**config.mk**
```make
export PLATFORM = asap7
export DESIGN_NAME = seq_divider
export DESIGN_NICKNAME = d
export VERILOG_FILES = /design/src/rtl/cpu_pkg.sv /design/src/rtl/div_restore_step.sv /design/src/rtl/seq_divider.sv
export SDC_FILE = /design/constraint.sdc
export NUM_CORES = 1
export LEC_CHECK = 0
export BUFFER_PORTS_ARGS = -buffer_cell BUFx2_ASAP7_75t_R
export CORE_UTILIZATION = 60
export CORNER = WC
export CTS_CLUSTER_DIAMETER = 20
export DETAILED_ROUTE_END_ITERATION = 10
export PLACE_DENSITY = 0.82
export SLEW_MARGIN = 0
export SYNTH_ARGS = -nofsm -noshare
export SYNTH_HDL_FRONTEND = slang
export SYNTH_SLANG_ARGS = --single-unit
```
**constraint.sdc**
```tcl
# times in ps, capacitances in fF
create_clock -name clk -period 1930 [get_ports clk]
set_clock_uncertainty 20 [all_clocks]
set_input_delay 386 -clock clk [delete_from_list [all_inputs] [get_ports clk]]
set_output_delay 386 -clock clk [all_outputs]
set_load 3 [all_outputs]
```
**src/rtl/cpu_pkg.sv**
```systemverilog
// Definitions shared between the divider and the control unit:
// divider FSM states and the iteration count constants.
package cpu_pkg;

    typedef enum logic [1:0] {
        IDLE = 2'd0,
        RUN  = 2'd1,
        FIX  = 2'd2,
        DONE = 2'd3
    } div_state_e;

    localparam int DIV_ITER  = 32;
    localparam int DIV_CNT_W = 5;

    // True on the counter value of the final restoring iteration.
    function automatic logic div_last_iter(input logic [DIV_CNT_W-1:0] cnt);
        return cnt == DIV_CNT_W'(DIV_ITER - 1);
    endfunction

endpackage

```
**src/rtl/div_restore_step.sv**
```systemverilog
// One restoring-division iteration: shift {R,Q} left, trial-subtract the
// divisor at WIDTH+1 bits, keep the difference only if it is non-negative.
module div_restore_step #(
    parameter int WIDTH = 32
) (
    input  logic [WIDTH-1:0] rem_i,
    input  logic [WIDTH-1:0] quo_i,
    input  logic [WIDTH-1:0] dvsr_i,
    output logic [WIDTH-1:0] rem_o,
    output logic [WIDTH-1:0] quo_o
);

    logic [WIDTH:0] rem_sh;
    logic [WIDTH:0] trial;

    always_comb begin
        rem_sh = {rem_i, quo_i[WIDTH-1]};
        trial  = rem_sh - {1'b0, dvsr_i};
        if (!trial[WIDTH]) begin
            rem_o = trial[WIDTH-1:0];
            quo_o = {quo_i[WIDTH-2:0], 1'b1};
        end else begin
            rem_o = rem_sh[WIDTH-1:0];
            quo_o = {quo_i[WIDTH-2:0], 1'b0};
        end
    end

endmodule

```
**src/rtl/seq_divider.sv**
```systemverilog
// Multicycle signed divider (MIPS div): 32 restoring iterations on magnitudes,
// then a sign-fix cycle. Remainder drives the Hi path, quotient the Lo path.
module seq_divider
    import cpu_pkg::*;
#(
    parameter int WIDTH = 32
) (
    input  logic             clk,
    input  logic             reset,
    input  logic             div_ctrl,
    input  logic [WIDTH-1:0] a_in,
    input  logic [WIDTH-1:0] b_in,
    output logic [WIDTH-1:0] hi_out,
    output logic [WIDTH-1:0] lo_out,
    output logic             div_end,
    output logic             div_zero,
    output logic             busy
);

    div_state_e             state_q;
    logic [DIV_CNT_W-1:0]   cnt_q;
    logic [WIDTH-1:0]       rem_q, quo_q, dvsr_q;
    logic                   neg_quo_q, neg_rem_q;
    logic [WIDTH-1:0]       hi_q, lo_q;
    logic                   end_q, zero_q, busy_q;

    logic [WIDTH-1:0]       rem_d, quo_d;
    logic [WIDTH-1:0]       a_abs, b_abs;

    // Magnitude of the most negative value wraps to itself, which is the
    // correct unsigned magnitude.
    assign a_abs = a_in[WIDTH-1] ? -a_in : a_in;
    assign b_abs = b_in[WIDTH-1] ? -b_in : b_in;

    div_restore_step #(.WIDTH(WIDTH)) u_step (
        .rem_i  (rem_q),
        .quo_i  (quo_q),
        .dvsr_i (dvsr_q),
        .rem_o  (rem_d),
        .quo_o  (quo_d)
    );

    always_ff @(posedge clk or negedge reset) begin
        if (!reset) begin
            state_q   <= IDLE;
            cnt_q     <= '0;
            rem_q     <= '0;
            quo_q     <= '0;
            dvsr_q    <= '0;
            neg_quo_q <= 1'b0;
            neg_rem_q <= 1'b0;
            hi_q      <= '0;
            lo_q      <= '0;
            end_q     <= 1'b0;
            zero_q    <= 1'b0;
            busy_q    <= 1'b0;
        end else begin
            case (state_q)
                IDLE: begin
                    end_q <= 1'b0;
                    if (div_ctrl) begin
                        busy_q <= 1'b1;
                        if (b_in == '0) begin
                            // Hi/Lo are left untouched so the exception
                            // handler still sees the previous result.
                            zero_q  <= 1'b1;
                            end_q   <= 1'b1;
                            state_q <= DONE;
                        end else begin
                            zero_q    <= 1'b0;
                            rem_q     <= '0;
                            quo_q     <= a_abs;
                            dvsr_q    <= b_abs;
                            neg_quo_q <= a_in[WIDTH-1] ^ b_in[WIDTH-1];
                            neg_rem_q <= a_in[WIDTH-1];
                            cnt_q     <= '0;
                            state_q   <= RUN;
                        end
                    end
                end
                RUN: begin
                    rem_q <= rem_d;
                    quo_q <= quo_d;
                    cnt_q <= cnt_q + DIV_CNT_W'(1);
                    if (div_last_iter(cnt_q)) begin
                        state_q <= FIX;
                    end
                end
                FIX: begin
                    lo_q    <= neg_quo_q ? -quo_q : quo_q;
                    hi_q    <= neg_rem_q ? -rem_q : rem_q;
                    end_q   <= 1'b1;
                    state_q <= DONE;
                end
                DONE: begin
                    end_q   <= 1'b0;
                    busy_q  <= 1'b0;
                    state_q <= IDLE;
                end
                default: begin
                    end_q   <= 1'b0;
                    busy_q  <= 1'b0;
                    state_q <= IDLE;
                end
            endcase
        end
    end

    assign hi_out   = hi_q;
    assign lo_out   = lo_q;
    assign div_end  = end_q;
    assign div_zero = zero_q;
    assign busy     = busy_q;

endmodule
```
* Word level (Yosys, flattened, before mapping)
Cells that the tools add are included.
** Storage, ports and cells
- Input bits :: 67
- Output and inout bits :: 67
- Register bits after elaboration :: 172
- Logic and storage cells :: 61
** Operators by class
- $add $sub $neg :: 6
- Eq/ne operators :: 7
- Muxes and demuxes :: 24
- Reduce and logical (&&, ||, !) cells :: 10
- Bitwise gates (word level) :: 2
** Operators with widths (number)
- 32-bit 2-to-1 mux :: 9
- 32-bit negator :: 4
- 32-bit case mux with 2 select lines :: 2
- 33-bit by 32-bit subtractor with 33-bit output :: 1
- 32-bit zero test :: 1
- 5-bit 2-to-1 mux :: 2
- 5-bit case mux with 2 select lines :: 1
- 2-bit case mux with 4 select lines :: 1
- 2-bit 2-to-1 mux :: 3
- 2-bit inequality test (second input constant) :: 3
- 2-bit AND reduction :: 3
- 3-bit AND reduction :: 2
- 5-bit by 1-bit adder with 5-bit output (second input constant) :: 1
- 5-bit == test (second input constant) :: 1
- 2-bit == test (second input constant) :: 2
- 1-bit 2-to-1 mux :: 4
- 2-bit nonzero test :: 2
- 1-bit case mux with 3 select lines :: 1
- 3-bit nonzero test :: 1
- 2-bit by 1-bit == test with 1-bit output (second input constant) :: 1
- 2-bit zero test :: 1
- 1-bit case mux with 2 select lines :: 1
- 1-bit inverter :: 1
- 1-bit XOR :: 1

* Logic depth before layout (Yosys ltp)
Gate-level depths: netlist (run 1).
- Word-level depth :: 5
- Depth in mapped cells :: 14
- Mapped depth without buffers :: 12

* Modules after synthesis
A second synthesis (run 1) with hierarchy kept.
** Second synthesis, totals
- Cell total of the unflattened synthesis :: 1691
- Area, all modules :: 213.014 µm²
** Modules (own cells, without submodules)
- seq_divider :: times used 1, cells each 1210, area an instance 160.992 µm², sequential area each 65.202 µm²
- div_restore_step :: times used 1, cells each 481, area an instance 52.021 µm², sequential area each 0.000 µm²

* Least setup slack after synthesis (run 1)
OpenSTA, ideal clock, no wires.
- Path type :: in2reg
- Start :: input b_in[4]
- End :: register rem_q[30]
- Slack :: 862.6 ps
- Path buffers :: 1
- Setup time :: 34.5 ps
- Cell stages on the path :: 10
- Arrival :: 1012.9 ps
- Required time :: 1875.5 ps
- Cell sequence :: OR5x1 > OR5x1 > OR4x1 > OR5x1 > OR4x1 > NAND2x1 > AO21x2 > BUFx3 > AND2x2 > AO211x2
** Between the ends
- Cells in the longest elaborated chain, start to end :: 3
** Ends and longest elaborated chain
- from (decl) :: line seq_divider.sv:12 : input logic [WIDTH-1:0] b_in,
- 32-bit zero test :: line seq_divider.sv:63 : if (b_in == '0) begin
- 2-bit inequality test (no source line)
- 3-bit AND reduction (no source line)
- to (signal assigned) :: line seq_divider.sv:82 : rem_q <= rem_d;
- to (decl) :: line seq_divider.sv:22 : logic [WIDTH-1:0] rem_q, quo_q, dvsr_q;
Every way passes these cells.
A chain may end at the register's enable or synchronous reset.

* Final worst setup path (run 1)
- Start :: input b_in[3]
- End :: register quo_q[31]
** Between the ends
- Cells in the longest elaborated chain, start to end :: 3
** Ends and longest elaborated chain
- 32-bit zero test :: line seq_divider.sv:63
- 2-bit inequality test (no source line)
- 3-bit AND reduction (no source line)
- to (signal assigned) :: line seq_divider.sv:72 : quo_q <= a_abs;
- to (signal assigned) :: line seq_divider.sv:83 : quo_q <= quo_d;
- to (decl) :: line seq_divider.sv:22
Every way passes these cells.

==> impl_results.md, run 1 <==
* Initial cell density of the core at 60.4%
* Unrepaired setup endpoints after global routing: false
* Worst vdd rail ir drop at 0.865 mV
* Grt total ovfl at 0
* Number of endpoints with negative hold slack in the final report at 0
* Max-Cap Viols at 0
* Via count of the first global-routing pass at 12,819
* Rows at 66
* Setup violations, final at 0
* Clock Root Buffer: BUFx4
* Commonest register cell after synthesis: DFFASRHQNx1
* Compound-Gate Fraction of Synth Area at 23.8%
* Detailed Route Iter0 Violations at 391
* Most used cells in the layout excluding fill and tap cells: 172 x DFFASRHQNx1, 172 x TIEHIx1, 152 x INVx1
* Number of ports placed on the die boundary at 134
* DRC violations left at 0
* Netlist cell types at 38
* Count of hold-fix buffers inserted at cts at 0
* Min-Delay Endpoint: lo_out[10]$_DFFE_PN0P_
* Leak pwr at 2190 nW
* Worst Hold Path Cells at 2
* Cell types with the largest area share after synthesis: DFFASRHQNx1 34%, XNOR2x2 10%, AO21x1 6.6%, AND2x2 6.2%, OA21x2 4.5%
* Start of the worst register-to-register path: rem_q[0]$_DFFE_PN0P_
* Run status: finished, final reports clean
* Post-synthesis instance area at 192 um^2
* Worst Tran Pin Value at 253 ps
* Arr. time, crit path at 1218 ps
* Critical path startpoint category: input pin
* Die Span X at 19.9 um
* Rel. slew slack at 20.8%
* Number of diodes added for antenna fixing at 0
* CTS Buf Count at 17
* Nets@finish at 1,731
* Maximum clock frequency at 865 MHz
* Number of buffer cells added on primary ports at 133
* Instance area after placement at 207 um^2
* Minimum period implied by the final worst setup slack at 1156 ps
* TritonCTS clock tree: done
* Post-detailed-placement half-perimeter wirelength at 2910 um
* Aggregate negative setup slack at 0 ps
* Max FO, Critical Path at 34
* Synthesis-stage register bit count at 172
* Resized cells post-CTS at 0
* Cells after synthesis at 1,436
* Leading area contributor after synthesis: DFFASRHQNx1
* Crit share post-route at 59.9%
* Die span in y at 19.9 um
* Bufs on Longest Clock Path at 2
* GRT Util Overall at 12.1%
* Hold Path Class: reg -> reg
* Data required time of the critical path at 1992 ps
* Power density cells at 2530 nW/um^2
* Synthesized-area fraction occupied by xor and xnor cells at 13.7%
* Routed wire length at 3910 um
* Vias after detailed routing at 13,976
* Area added between synthesis and finish at 10.1%
* Vias per std cell at 7.74
* Setup crit end kind: flop
* Clk Latency, worst-skew pair at 129 ps
* Register area share after synthesis at 33.9%
* Wire length of the first global-routing pass at 6220 um
* Cell area after layout at 212 um^2
* Routability Congestion at 0.597
* Number of clock sinks at 172
* Critical hold path startpoint: lo_out[10]$_DFFE_PN0P_
* H-tree depth reported by CTS at 4
* Die area at 396 um^2
* Worst reg-to-reg setup slack at 1062 ps
* Worst Reg-to-Reg Cells at 12
* Fraction of registers with async set/reset at 100%
* Number of iterations in the first detailed-routing pass at 4
* Ratio of cells with drive above 1 in the final layout at 39.6%
* Dominant combinational cell family by area after synthesis: compound AO/OA/AOI/OAI gates
* Maximum number of pins on one net before global-route repair at 81
* Average wire per cell in the routed design at 2.17 um
* Final slew viol count at 0
* Reg clk slew, reported paths at 26 ps
* Total core area at 319 um^2
* Share of synthesized cell area in and, or, nand and nor gates at 19.9%
* Adder and majority gate portion of the synthesized area at 1.13%
* Fraction of synthesized cell area taken by the top area cell type at 33.9%
* FF-to-FF End: rem_q[27]$_DFFE_PN0P_
* Mean Syn Cell Area at 0.134 um^2
* Buffers inserted during post-CTS setup optimization at 0
* Yosys Warn Count at 1
* Detail Route Antenna Nets at 0
* Worst setup path class: in -> reg
## worst max path at each step
stage                  from               endpoint  slack, ps  depth (start not counted)
finish              b_in[3]  quo_q[31]$_DFFE_PN0P_        774                         11
global route        b_in[3]  quo_q[31]$_DFFE_PN0P_        764                         11
CTS                 b_in[3]  quo_q[31]$_DFFE_PN0P_        783                         11
detailed placement  b_in[3]  quo_q[31]$_DFFE_PN0P_        657                         11
global placement    b_in[3]  quo_q[31]$_DFFE_PN0P_        665                         11
floorplan           b_in[4]  rem_q[30]$_DFFE_PN0P_        863                         10
## flip-flops by register name, indices dropped and copies added, names as in the netlist
register and flops:
dvsr_q 32, hi_out 32, lo_out 32, quo_q 32, rem_q 32, cnt_q 5, state_q 2, busy 1
div_end 1, div_zero 1, neg_quo_q 1, neg_rem_q 1
## report_power, final
part	leakage, nW	internal [mW]	switching, mW
combinational	1710	0.165	0.142
clock	93.8	0.0342	0.0329
sequential	384	0.121	0.0389
## logic make-up after synthesis
family,Yosys count
simple gates,420
compound gates,402
buf+inv,261
flops,172
xor+xnor,164
fa+ha+maj,16
other cells,1
## worst max-delay path, cell delays in order
cell and delay (ps):
BUFx2 30, OR5x1 92, OR5x1 95, OR4x1 98
OR5x1 97, OR4x1 125, NAND2x1 50, AOI21x1 21
BUFx2 96, OA211x2 101, AOI21x1 20
## cells in the mapped netlist, types with 5 or more instances
cell,instances
OA21x2,85
BUFx2,104
OR4x1,14
AND4x1,14
NAND2x1,61
NOR3x1,5
AO32x1,32
AND5x1,11
AOI21x1,7
INVx1,152
AO211x2,7
DFFASRHQNx1,172
AND2x2,136
OA211x2,18
AO21x1,145
XOR2x2,39
AO22x1,10
MAJx2,15
OAI21x1,39
BUFx3,5
OR2x2,23
AO221x1,12
OA222x2,32
OR3x1,68
AND3x1,59
OR5x1,7
NOR2x1,19
XNOR2x2,125
## layout make-up
class / instances / area, um^2
clock inverter: 11 / 1.66
inverter: 152 / 6.65
multi-input combinational: 1002 / 113
fill: 1692 / 107
timing repair buffer: 146 / 10.8
tap: 132 / 3.85
tie: 172 / 7.52
clock buffer: 19 / 3.75
sequential: 172 / 65.2
## metal layers
layer  wire, um  track usage (%)  vias up
M2         1360             28.2     7694
M1            -                -     5236
M4          477             2.80      106
M6            0                0        0
M7            0                0        -
M5          107             2.66        0
M3         1970             25.5      940
## stage by stage
| stage | utilization [%] | setup slack [ps] | hold WS (ps) | power [mW] | cells |
|---|---|---|---|---|---|
| detailed placement | 64.8 | 657 | 82.2 | 0.469 | 1776 |
| floorplan | - | 863 | 72.5 | 0.431 | 1607 |
| global route | 66.5 | 764 | 85.2 | 0.556 | 1806 |
| finish | 66.5 | 774 | 82.0 | 0.537 | 1806 |
| CTS | 66.5 | 783 | 82.3 | 0.536 | 1806 |
| global placement | 64.8 | 665 | 81.8 | 0.464 | 1776 |
Note: power is estimated with default switching activity, not from simulation.
==> run 2: changes to the inputs <==
--- a/config.mk
+++ b/config.mk
@@ -6,11 +6,11 @@
 export NUM_CORES = 1
 export LEC_CHECK = 0
 export BUFFER_PORTS_ARGS = -buffer_cell BUFx2_ASAP7_75t_R
-export CORE_UTILIZATION = 60
+export CORE_UTILIZATION = 55
 export CORNER = WC
 export CTS_CLUSTER_DIAMETER = 20
 export DETAILED_ROUTE_END_ITERATION = 10
-export PLACE_DENSITY = 0.82
+export PLACE_DENSITY = 0.79
 export SLEW_MARGIN = 0
 export SYNTH_ARGS = -nofsm -noshare
 export SYNTH_HDL_FRONTEND = slang
==> constraint.sdc (replaced) <==
# times in ps, capacitances in fF
create_clock -name clk -period 1060 [get_ports clk]
set_clock_uncertainty 20 [all_clocks]
set_input_delay 212 -clock clk [delete_from_list [all_inputs] [get_ports clk]]
set_output_delay 212 -clock clk [all_outputs]
set_load 3 [all_outputs]
==> run 2 against run 1 <==
Final cell count increased by 0.39%. Combinational power increased by 82%. Total power is 83% higher. Critical path type is now reg -> reg.
==> impl_results.md, run 2 (synthesized netlist as in run 1, its figures left out) <==
* Post-detailed-placement half-perimeter wirelength at 2990 um
* Number of diodes added for antenna fixing at 0
* Final slew viol count at 0
* Routed wire length at 4020 um
* Critical path startpoint: rem_q[0]$_DFFE_PN0P_
* Buffers inserted during post-CTS setup optimization at 0
* Routability Congestion at 0.612
* Wire length of the first global-routing pass at 6330 um
* Power density cells at 4620 nW/um^2
* Reg clk slew, reported paths at 28 ps
* Clock Root Buffer: BUFx4
* Routed M2 length at 1450 um
* Ratio of cells with drive above 1 in the final layout at 39.7%
* Maximum clock frequency at 1140 MHz
* Max-Cap Viols at 0
* Grt total ovfl at 0
* Worst vdd rail ir drop at 1.76 mV
* Hold Path Class: in -> async
* Number of iterations in the first detailed-routing pass at 4
* Die Span X at 20.7 um
* Worst setup path class: reg -> reg
* H-tree depth reported by CTS at 4
* Most used cells in the layout excluding fill and tap cells: 172 x DFFASRHQNx1, 172 x TIEHIx1, 152 x INVx1
* Area added between synthesis and finish at 10.4%
* CTS Buf Count at 17
* Number of clock sinks at 172
* Worst hold margin at 77.8 ps
* Start of the worst register-to-register path: rem_q[0]$_DFFE_PN0P_
* Resized cells post-CTS at 0
* Routed M3 length at 1990 um
* Vias after detailed routing at 14,168
* Average wire per cell in the routed design at 2.22 um
* Clk Latency, worst-skew pair at 131 ps
* GRT Util Overall at 11.3%
* Worst Tran Pin Value at 262 ps
* DRC violations left at 0
* Detail Route Antenna Nets at 0
* Max FO, Critical Path at 50
* Detailed Route Iter0 Violations at 403
* Number of buffer cells added on primary ports at 133
* FF-to-FF End: rem_q[5]$_DFFE_PN0P_
* Crit share post-route at 82.9%
* Rel. slew slack at 18.2%
* Die area at 429 um^2
* Number of fill cells at 1,789
* Worst reg-to-reg setup slack at 182 ps
* Count of hold-fix buffers inserted at cts at 0
* Leak pwr at 2210 nW
* Run status: finished, final reports clean
* Final core occ at 62.1%
* Data required time of the critical path at 1135 ps
* Vias per std cell at 7.81
* Nets@finish at 1,733
* Number of ports placed on the die boundary at 134
* Via count of the first global-routing pass at 12,597
* Setup violations, final at 0
* Arr. time, crit path at 954 ps
* WL M4 at 469 um
* Number of endpoints with negative hold slack in the final report at 0
* Total core area at 342 um^2
* Critical path startpoint category: flop
* Setup crit end kind: flop
* Initial cell density of the core at 56.3%
* Bufs on Longest Clock Path at 2
* Die span in y at 20.7 um
* Rows at 68
* Aggregate negative setup slack at 0 ps
* Minimum period implied by the final worst setup slack at 878 ps
* Unrepaired setup endpoints after global routing: false
* Endpoint of the worst setup timing path: rem_q[5]$_DFFE_PN0P_
* Worst Reg-to-Reg Cells at 12
* TritonCTS clock tree: done
* Maximum number of pins on one net before global-route repair at 72
run 2: changes by cell type in the layout (fill, tap and decap cells not counted), moves of 2 or more:
cell,previous run,this run
BUFx5,0,2
CKINVDCx5p33,2,0
INVx3,4,2
INVx4,3,0
INVx5,0,3
run 2: worst min-delay path by stage:
| stage | slack, ps | start | endpoint |
|---|---|---|---|
| 6_report | 78 | reset | lo_out[27]$_DFFE_PN0P_ |
| 5_1_grt | 65 | reset | hi_out[2]$_DFFE_PN0P_ |
| 4_1_cts | 78 | reset | lo_out[27]$_DFFE_PN0P_ |
| 3_5_place_dp | 82 | lo_out[10]$_DFFE_PN0P_ | lo_out[10]$_DFFE_PN0P_ |
| 3_3_place_gp | 82 | cnt_q[4]$_DFFE_PN0P_ | cnt_q[4]$_DFFE_PN0P_ |
| 2_1_floorplan | 73 | dvsr_q[31]$_DFFE_PN0P_ | dvsr_q[31]$_DFFE_PN0P_ |
run 2: per-layer routing:
metal | track usage [%] | vias up | part of all wire [%]
M7 | 0 | - | 0
M6 | 0 | 0 | 0
M5 | 2.54 | 0 | 2.7
M4 | 2.33 | 117 | 12
M3 | 23.2 | 994 | 49
M2 | 27.1 | 7816 | 36
M1 | - | 5241 | -
run 2: layout make-up:
| class | count | area (um^2) | area share, % |
|---|---|---|---|
| Tap cell | 136 | 3.97 | 1.87 |
| Clock inverter | 9 | 1.39 | 0.652 |
| Timing Repair Buffer | 148 | 11.1 | 5.23 |
| Sequential cell | 172 | 65.2 | 30.7 |
| Multi-Input combinational cell | 1002 | 113 | 53.0 |
| Inverter | 152 | 6.65 | 3.13 |
| Tie cell | 172 | 7.52 | 3.54 |
| Clock buffer | 22 | 4.10 | 1.93 |
run 2: worst max-delay path: stages, from the launching register on:
cell and delay (ps):
DFFASRHQNx1 135, INVx1 60, FAx1 57, INVx1 32, OA211x2 66, OA31x2 45, OA21x2 38, OR3x1 72
AND2x2 52, AOI211x1 21, BUFx3 111, OR3x1 56, AO32x1 39
run 2: metrics by stage:
| step | area, um^2 | total power [mW] | setup slack [ps] | cells |
|---|---|---|---|---|
| after floorplan | 200 | 0.783 | 167 | 1607 |
| after global placement | 207 | 0.847 | 94.8 | 1782 |
| after detailed placement | 207 | 0.854 | 82.0 | 1782 |
| after CTS | 212 | 0.981 | 180 | 1813 |
| after global routing | 212 | 1.02 | 153 | 1813 |
| final | 212 | 0.981 | 182 | 1813 |
run 2: where the power goes:
group          leakage, nW  internal [mW]  switching [mW]
logic                 1720          0.301           0.260
registers              384          0.220          0.0712
clock network         99.6         0.0667          0.0602
total                 2210          0.587           0.392
==> run 3: changes to the inputs <==
--- a/config.mk
+++ b/config.mk
@@ -6,11 +6,11 @@
 export NUM_CORES = 1
 export LEC_CHECK = 0
 export BUFFER_PORTS_ARGS = -buffer_cell BUFx2_ASAP7_75t_R
-export CORE_UTILIZATION = 55
+export CORE_UTILIZATION = 60
 export CORNER = WC
 export CTS_CLUSTER_DIAMETER = 20
 export DETAILED_ROUTE_END_ITERATION = 10
-export PLACE_DENSITY = 0.79
+export PLACE_DENSITY = 0.82
 export SLEW_MARGIN = 0
 export SYNTH_ARGS = -nofsm -noshare
 export SYNTH_HDL_FRONTEND = slang
==> constraint.sdc (replaced) <==
# times in ps, capacitances in fF
create_clock -name clk -period 860 [get_ports clk]
set_clock_uncertainty 20 [all_clocks]
set_input_delay 172 -clock clk [delete_from_list [all_inputs] [get_ports clk]]
set_output_delay 172 -clock clk [all_outputs]
set_load 3 [all_outputs]
==> run 3 against run 2 <==
Highest routed layer unchanged. Maximum frequency is 11% higher. Global-route usage is 0.92 points higher. Clock power is 23% higher. Via count hardly changed. Largest power group unchanged.
==> impl_results.md, run 3 (synthesized netlist as in run 1, its figures left out) <==
* Run status: finished, final reports clean
* Worst Tran Pin Value at 252 ps
* Critical path startpoint category: flop
* Average wire per cell in the routed design at 2.17 um
* Die area at 396 um^2
* Rel. slew slack at 21.2%
* Number of endpoints with negative hold slack in the final report at 0
* Unrepaired setup endpoints after global routing: false
* Maximum number of pins on one net before global-route repair at 76
* Clock Root Buffer: BUFx4
* PnR Total Power at 1.21 mW
* Instance area after placement at 208 um^2
* Detailed Route Iter0 Violations at 317
* Power density cells at 5680 nW/um^2
* Total instance count after detailed placement at 1,791
* Ratio of cells with drive above 1 in the final layout at 40.2%
* Area added between synthesis and finish at 11.1%
* Minimum period implied by the final worst setup slack at 788 ps
* Clk Latency, worst-skew pair at 129 ps
* Vias after detailed routing at 14,170
* Die Span X at 19.9 um
* Grt total ovfl at 0
* Worst Slack Setup Final at 71.8 ps
* Wire length of the first global-routing pass at 6250 um
* Maximum clock frequency at 1270 MHz
* Worst setup path class: reg -> reg
* Reg clk slew, reported paths at 27 ps
* Number of clock sinks at 172
* Final core occ at 67.1%
* Buffers inserted during post-CTS setup optimization at 0
* TritonCTS clock tree: done
* Number of buffer cells added on primary ports at 133
* Worst hold margin at 32.7 ps
* GRT Util Overall at 12.2%
* Detail Route Antenna Nets at 0
* Post-detailed-placement half-perimeter wirelength at 2980 um
* H-tree depth reported by CTS at 4
* DRC violations left at 0
* Setup crit end kind: flop
* Minimum setup slack after placement at 0.870 ps
* Routability Congestion at 0.593
* Bufs on Longest Clock Path at 2
* Vias per std cell at 7.78
* Aggregate negative setup slack at 0 ps
* CTS Buf Count at 17
* Most used cells in the layout excluding fill and tap cells: 172 x DFFASRHQNx1, 172 x TIEHIx1, 152 x INVx1
* Count of placed standard cells in the final layout, fillers left out at 1,822
* Worst vdd rail ir drop at 1.96 mV
* Die span in y at 19.9 um
* Resized cells post-CTS at 0
* Number of iterations in the first detailed-routing pass at 4
* Initial cell density of the core at 60.4%
* Max-Cap Viols at 0
* Final slew viol count at 0
* Number of diodes added for antenna fixing at 0
* Number of ports placed on the die boundary at 134
* Nets@finish at 1,746
* Routed wire length at 3950 um
* Leak pwr at 2230 nW
* Via count of the first global-routing pass at 12,630
* Arr. time, crit path at 864 ps
* Cell area after layout at 214 um^2
* Rows at 66
* Total core area at 319 um^2
* Crit share post-route at 91.6%
* Count of hold-fix buffers inserted at cts at 0
* Max FO, Critical Path at 50
* Setup violations, final at 0
* Data required time of the critical path at 935 ps
* Hold Path Class: in -> async
-- run 3: changes by cell type in the layout (fill, tap and decap cells not counted) --
cell          before  now
BUFx8              2    1
BUFx3              4    5
INVx4              0    3
CKINVDCx5p33       0    1
BUFx2            142  149
BUFx6f             1    4
INVx5              3    2
INVx8              0    1
INVx6              2    1
-- run 3: report_power, final --
group,internal [mW],leakage (nW),total (mW),switching [mW]
Combinational,0.375,1750,0.703,0.326
Clock,0.0790,99.5,0.156,0.0769
Sequential,0.271,384,0.356,0.0843
-- run 3: layer usage --
metal | wire [um] | GRT usage (%) | vias up
M3 | 1980 | 25.0 | 946
M1 | - | - | 5267
M7 | 0 | 0 | -
M5 | 90 | 2.41 | 0
M2 | 1390 | 29.7 | 7848
M6 | 0 | 0 | 0
M4 | 493 | 2.60 | 109
-- run 3: path summary, 6_finish.rpt --
check | from | cells past startpoint | endpoint | slack, ps
max in group asynchronous | reset | 2 | lo_out[22]$_DFFE_PN0P_ | 571
min in group clk | b_in[30] | 3 | dvsr_q[31]$_DFFE_PN0P_ | 69
max reg2reg | dvsr_q[0]$_DFFE_PN0P_ | 13 | rem_q[2]$_DFFE_PN0P_ | 72
min reg2reg | lo_out[5]$_DFFE_PN0P_ | 2 | lo_out[5]$_DFFE_PN0P_ | 81
min | reset | 1 | hi_out[15]$_DFFE_PN0P_ | 33
max | dvsr_q[0]$_DFFE_PN0P_ | 13 | rem_q[2]$_DFFE_PN0P_ | 72
-- run 3: cell type report --
type	count	area (um^2)
multi-input combinational	1002	113
fill	1627	105
tap	132	3.85
inverter	152	6.65
tie	172	7.52
timing repair buffer	161	12.3
clock inverter	12	1.90
sequential	172	65.2
clock buffer	19	3.78
-- run 3: critical path: stages, from the launching register on --
cell and delay, ps:
DFFASRHQNx1 96, INVx1 36, NAND2x1 25, FAx1 52, INVx1 34, OA211x2 68
OA31x2 47, OA21x2 39, OR3x1 72, AND2x2 52, AOI211x1 27, BUFx6f 66
OR3x1 49, AO32x1 37
